**config.mk**
```make
export PLATFORM = ihp-sg13g2
export DESIGN_NAME = fft_iter
export DESIGN_NICKNAME = d
export VERILOG_FILES = /design/src/rtl/fft_iter.sv
export SDC_FILE = /design/constraint.sdc
export NUM_CORES = 2
export LEC_CHECK = 0
export ABC_AREA = 1
export BUFFER_PORTS_ARGS = -buffer_cell sg13g2_buf_4
export CORE_UTILIZATION = 46
export DETAILED_ROUTE_END_ITERATION = 10
export SLEW_MARGIN = 20
export SYNTH_ARGS = -nofsm -noshare
export SYNTH_HDL_FRONTEND = slang
export SYNTH_SLANG_ARGS = --single-unit
```
**constraint.sdc**
```tcl
create_clock -name ck -period 6 [get_ports ck]
set_input_delay 0.6 -clock ck [delete_from_list [all_inputs] [get_ports ck]]
set_output_delay 0.6 -clock ck [all_outputs]
set_load 0.01 [all_outputs]
```
**src/rtl/fft_iter.sv**
```systemverilog
// fft_iter: iterative in-place radix-2 decimation-in-time FFT, one butterfly per clock.
//
// Parameters:
//   LOG2N : log2 of the transform size N (2..10)
//   DW    : two's-complement width of each real / imaginary part
//   FRAC  : fraction bits of the fixed-point format Q(DW-FRAC-1).FRAC
//
// Ports:
//   ck        : clock, rising edge
//   rst_n     : synchronous active-low reset (state and counters only; tables kept)
//   tw_we     : twiddle table write enable, honoured only while idle
//   tw_addr   : twiddle index k (0..N/2-1)
//   tw_data   : {re, im} of W^k = exp(-j*2*pi*k/N)
//   in_valid  : input sample valid
//   in_ready  : block accepts an input sample (idle or loading)
//   in_data   : complex input sample {re, im}
//   out_valid : output bin valid (unloading only)
//   out_ready : downstream accepts an output bin
//   out_data  : complex output bin {re, im}, natural order
//   out_last  : marks bin N-1
//   busy      : high whenever a frame is in flight
//
// Build option: define FFT_STAGE_SCALE_EN to halve both butterfly outputs in every
// stage (overall 1/N scaling). Without it no scaling is applied.
module fft_iter #(
   parameter int unsigned LOG2N = 3,
   parameter int unsigned DW    = 16,
   parameter int unsigned FRAC  = 11
) (
   input  logic                 ck,
   input  logic                 rst_n,
   input  logic                 tw_we,
   input  logic [LOG2N-2:0]     tw_addr,
   input  logic [2*DW-1:0]      tw_data,
   input  logic                 in_valid,
   output logic                 in_ready,
   input  logic [2*DW-1:0]      in_data,
   output logic                 out_valid,
   input  logic                 out_ready,
   output logic [2*DW-1:0]      out_data,
   output logic                 out_last,
   output logic                 busy
);

   localparam int unsigned N    = 2 ** LOG2N;
   localparam int unsigned HALF = N / 2;
   localparam int unsigned SW   = $clog2(LOG2N);

   typedef enum logic [1:0] {StIdle, StLoad, StCalc, StUnload} state_e;

   state_e               state_q, state_d;
   logic [LOG2N-1:0]     cnt_q, cnt_d;
   logic [SW-1:0]        stage_q, stage_d;
   logic [LOG2N-2:0]     bfly_q, bfly_d;
   logic [2*DW-1:0]      mem_q [N];
   logic [2*DW-1:0]      mem_d [N];
   logic [2*DW-1:0]      tw_q [HALF];
   logic [2*DW-1:0]      tw_d [HALF];

   // Butterfly datapath
   logic [LOG2N-1:0]     j_ext, m, k, addr_a, addr_b, tw_full;
   logic [LOG2N-2:0]     tw_idx;
   int unsigned          tw_sh;
   logic signed [DW-1:0] xa_re, xa_im, xb_re, xb_im, w_re, w_im;
   logic signed [DW-1:0] p_re, p_im, y0_re, y0_im, y1_re, y1_im;
   logic signed [2*DW:0] rr, ii, ri, ir, full_re, full_im;

   function automatic logic [LOG2N-1:0] bitrev(input logic [LOG2N-1:0] v);
      logic [LOG2N-1:0] r;
      for (int i = 0; i < int'(LOG2N); i++) begin
         r[i] = v[LOG2N-1-i];
      end
      return r;
   endfunction

   always_comb begin
      // Address generation: a = (j/m)*2m + k, b = a + m, twiddle = k*N/(2m)
      j_ext   = {1'b0, bfly_q};
      m       = LOG2N'(1) << stage_q;
      k       = j_ext & (m - LOG2N'(1));
      addr_a  = ((j_ext & ~(m - LOG2N'(1))) << 1) | k;
      addr_b  = addr_a | m;
      tw_sh   = LOG2N - 1 - 32'(stage_q);
      tw_full = k << tw_sh;
      tw_idx  = tw_full[LOG2N-2:0];

      xa_re = mem_q[addr_a][2*DW-1:DW];
      xa_im = mem_q[addr_a][DW-1:0];
      xb_re = mem_q[addr_b][2*DW-1:DW];
      xb_im = mem_q[addr_b][DW-1:0];
      w_re  = tw_q[tw_idx][2*DW-1:DW];
      w_im  = tw_q[tw_idx][DW-1:0];

      // Full-precision partial products; the slice is floor(>>>FRAC) truncated to DW
      rr      = (2*DW+1)'(xb_re) * (2*DW+1)'(w_re);
      ii      = (2*DW+1)'(xb_im) * (2*DW+1)'(w_im);
      ri      = (2*DW+1)'(xb_re) * (2*DW+1)'(w_im);
      ir      = (2*DW+1)'(xb_im) * (2*DW+1)'(w_re);
      full_re = rr - ii;
      full_im = ri + ir;
      p_re    = full_re[FRAC+DW-1:FRAC];
      p_im    = full_im[FRAC+DW-1:FRAC];

      y0_re = xa_re + p_re;
      y0_im = xa_im + p_im;
      y1_re = xa_re - p_re;
      y1_im = xa_im - p_im;
`ifdef FFT_STAGE_SCALE_EN
      y0_re = y0_re >>> 1;
      y0_im = y0_im >>> 1;
      y1_re = y1_re >>> 1;
      y1_im = y1_im >>> 1;
`endif
   end

   always_comb begin
      state_d   = state_q;
      cnt_d     = cnt_q;
      stage_d   = stage_q;
      bfly_d    = bfly_q;
      mem_d     = mem_q;
      tw_d      = tw_q;
      in_ready  = 1'b0;
      out_valid = 1'b0;
      out_last  = 1'b0;
      out_data  = '0;
      busy      = (state_q != StIdle);

      unique case (state_q)
         StIdle: begin
            in_ready = 1'b1;
            if (tw_we) begin
               tw_d[tw_addr] = tw_data;
            end
            if (in_valid) begin
               mem_d[bitrev(cnt_q)] = in_data;
               cnt_d   = cnt_q + LOG2N'(1);
               state_d = StLoad;
            end
         end
         StLoad: begin
            in_ready = 1'b1;
            if (in_valid) begin
               mem_d[bitrev(cnt_q)] = in_data;
               if (cnt_q == LOG2N'(N - 1)) begin
                  cnt_d   = '0;
                  state_d = StCalc;
               end else begin
                  cnt_d = cnt_q + LOG2N'(1);
               end
            end
         end
         StCalc: begin
            mem_d[addr_a] = {y0_re, y0_im};
            mem_d[addr_b] = {y1_re, y1_im};
            if (bfly_q == '1) begin
               bfly_d = '0;
               if (stage_q == SW'(LOG2N - 1)) begin
                  stage_d = '0;
                  state_d = StUnload;
               end else begin
                  stage_d = stage_q + SW'(1);
               end
            end else begin
               bfly_d = bfly_q + (LOG2N-1)'(1);
            end
         end
         StUnload: begin
            out_valid = 1'b1;
            out_data  = mem_q[cnt_q];
            out_last  = (cnt_q == LOG2N'(N - 1));
            if (out_ready) begin
               if (cnt_q == LOG2N'(N - 1)) begin
                  cnt_d   = '0;
                  state_d = StIdle;
               end else begin
                  cnt_d = cnt_q + LOG2N'(1);
               end
            end
         end
         default: state_d = StIdle;
      endcase
   end

   always_ff @(posedge ck) begin
      if (!rst_n) begin
         state_q <= StIdle;
         cnt_q   <= '0;
         stage_q <= '0;
         bfly_q  <= '0;
      end else begin
         state_q <= state_d;
         cnt_q   <= cnt_d;
         stage_q <= stage_d;
         bfly_q  <= bfly_d;
      end
   end

   // Data buffer and twiddle table survive reset; a partial frame is simply abandoned
   always_ff @(posedge ck) begin
      if (rst_n) begin
         mem_q <= mem_d;
         tw_q  <= tw_d;
      end
   end

endmodule

```
==> results.ini <==
[cells_and_area]
nets = 15800
post-route-util = 0.587
area_growth_pct = 26.9
drive_above_1_share = 0.0975
design_area_um2 = 165000

[clocking]
clk_latency_ns = 0.32
clock_path_buffers = 3
htree_levels = 3
cts_tree = built
clock-sinks = 393
hold_buffers = 0
cts_made_buffers = 59
cts.root.buffer_cell = buf_16
clkTransAtPathRegs_ns = 0.03

[sta]
fanout_violations = 0
finClkSkew_ns = 0.0200
worst_slack_ns = -0.636
rsz0062_at_grt = true
period_share = 1.11
fmax_mhz = 151
tightest_slew_ns = 0.760
hold_viol_final = 0
finalSetupViolations = 144
fin_crit_ns = 6.64
drv_slew = 0
timing.slew.headroom = 0.697

[flow_run]
maxCapViolations = 0

[routing]
post_drt_wl_per_cell_um = 26.3
wl_um = 414000
dr.pass1.iters = 5
viasPerCell = 5.84
vias = 91800
drtIter0Drc = 7926
drc = 0
ant_nets = 0

[floorplan]
tap_cells = 0
num_rows = 140
die_area_um2 = 321000
die_h_um = 566
core_um2 = 281000
initial_core_util = 0.462
io_pins = 107
die_x_um = 566

[synth]
synthTopCellsByArea = dfrbpq_1, nand2_1, xor2_1
synthCells = 11500
yosys_warnings = 1
mappedNetlistArea_um2 = 130000
yosys.cell_count.top_type = nand2_1
synth_top_area_frac = 0.148
synthTopCellsByCount = nand2_1, nor2_1, xor2_1, xnor2_1, inv_1
yosysTopAreaCell = dfrbpq_1
synth_cell_types = 42
synth_top_flop_cell = dfrbpq_1
avgSynthCellArea_um2 = 11.3
yosys_register_bits = 393
ys_seq_area_frac = 0.148

[critical_path]
end_kind = flip-flop
critPathSlowestCell = xor2_1
timing.rr.start = stage_q[1]$_SDFFE_PN0P_
cpMostUsedCell = xor2_1
crit_end = mem_q[205]$_DFFE_PP_
startpoint = stage_q[1]$_SDFFE_PN0P_
crit_fanout = 8
worst_ep_required_time_ns = 6.17
r2r_cells = 60
r2r_slack_ns = -0.64
critPathMaxStageDelay_ns = 0.20
cp-start-kind = flip-flop
criticalPathCategory = reg -> reg
crit_arrival_ns = 6.80
reg2reg_to = mem_q[205]$_DFFE_PP_

[min_path]
hold_path.class = reg -> reg

[placement]
io_buffers = 106
postPlaceCellArea_um2 = 157000
gp_congestion = 0.604
post-place-ws_ns = -1.07
dpl.hpwl_um = 348000

[outcome]
run_status = finished with violations
violations = negative setup slack

[global_routing]
grt_pass1_wl_um = 605000
overflow = 0
grt_start_max_net_pins = 9
grt_pass1_vias = 85000
grt_use_total = 0.160
antenna_found_initial = 1

[area by class of cell]
type                            instances  area, um^2
Timing Repair Buffer                 4752       41200
Clock buffer                           65        2950
Tie cell                              393        2850
Fill cell                           16400      116000
Sequential cell                       393       19300
Inverter                              877        5290
Antenna cell                            1        5.44
Clock inverter                          3        23.6
Multi-Input combinational cell       9253       93200
[timing repair]
item | in CTS | in global routing
endpoints found under the hold margin | 0 | 0
setup endpoints to repair | 153 | 192
pin swaps | 218 | 280
setup buffers | 243 | 139
gates resized for setup | 171 | 141
[flip-flops by register name, summed over array words and instances, names as in the netlist]
name	count
mem_q	256
bfly_q	2
stage_q	2
cnt_q	3
tw_q	128
state_q	2
[critical path: cells and delay by family, from the launching register on]
| family | cells | cell delay, ns |
|---|---|---|
| AOI/OAI and AO/OA | 5 | 0.50 |
| xor gates and xnor gates | 15 | 2.58 |
| buffers and inverters | 21 | 1.76 |
| DFF | 1 | 0.19 |
| and+or+nand+nor | 19 | 1.47 |
[metal layers]
metal,vias to the layer above,track usage,wire length (um)
Metal5,-,0.00322,5690
Metal4,474,0.0240,48700
Metal3,5727,0.261,179000
Metal2,40600,0.361,180000
Metal1,45000,-,-
[cells by family (layout without fill, tap and decap cells)]
logic type      Yosys count  in the layout  synth area share
compound gates         2164           2164             0.172
buf+inv                1806           5697             0.139
xor+xnor               1925           1925             0.215
simple gates           5163           5163             0.325
flops                   393            393             0.148
mux                       1              1          0.000140
other cells               1            394         0.0000559
[how the worst min path moves through the flow]
stage	start	end	slack (ns)	cells after the start
floorplan	tw_q[111]$_DFFE_PP_	tw_q[111]$_DFFE_PP_	0.27	2
global placement	tw_q[60]$_DFFE_PP_	tw_q[60]$_DFFE_PP_	0.28	2
detailed placement	tw_q[31]$_DFFE_PP_	tw_q[31]$_DFFE_PP_	0.28	2
CTS	tw_q[31]$_DFFE_PP_	tw_q[31]$_DFFE_PP_	0.29	2
global route	tw_q[86]$_DFFE_PP_	tw_q[86]$_DFFE_PP_	0.30	2
finish	tw_q[114]$_DFFE_PP_	tw_q[114]$_DFFE_PP_	0.29	2
[layout by cell type (no fill, tap or decap), types with 310 or more instances in the layout]
| cell type | Yosys | routed |
|---|---|---|
| buf_1 | 487 | 4036 |
| nand2_1 | 2150 | 2071 |
| xor2_1 | 1012 | 1012 |
| nor2_1 | 1030 | 989 |
| xnor2_1 | 913 | 913 |
| inv_1 | 773 | 756 |
| a21oi_1 | 740 | 699 |
| nand3_1 | 563 | 563 |
| o21ai_1 | 510 | 510 |
| a22oi_1 | 473 | 473 |
| tiehi | 1 | 393 |
| dfrbpq_1 | 393 | 391 |
| nand2_2 | 302 | 381 |
| nand2b_1 | 311 | 310 |
[through the flow]
| stage | hold WS, ns | instances | setup TNS (ns) |
|---|---|---|---|
| finish | 0.286 | 15700 | -57.09 |
| global route | 0.301 | 15700 | -131.02 |
| CTS | 0.289 | 15600 | -27.90 |
| detailed placement | 0.281 | 15300 | -88.71 |
| global placement | 0.277 | 15300 | -44.93 |
| floorplan | 0.268 | 11800 | 0 |
Power is not shown: default switching activity piles up to over one toggle a cycle in this logic, so the estimate is an artifact.
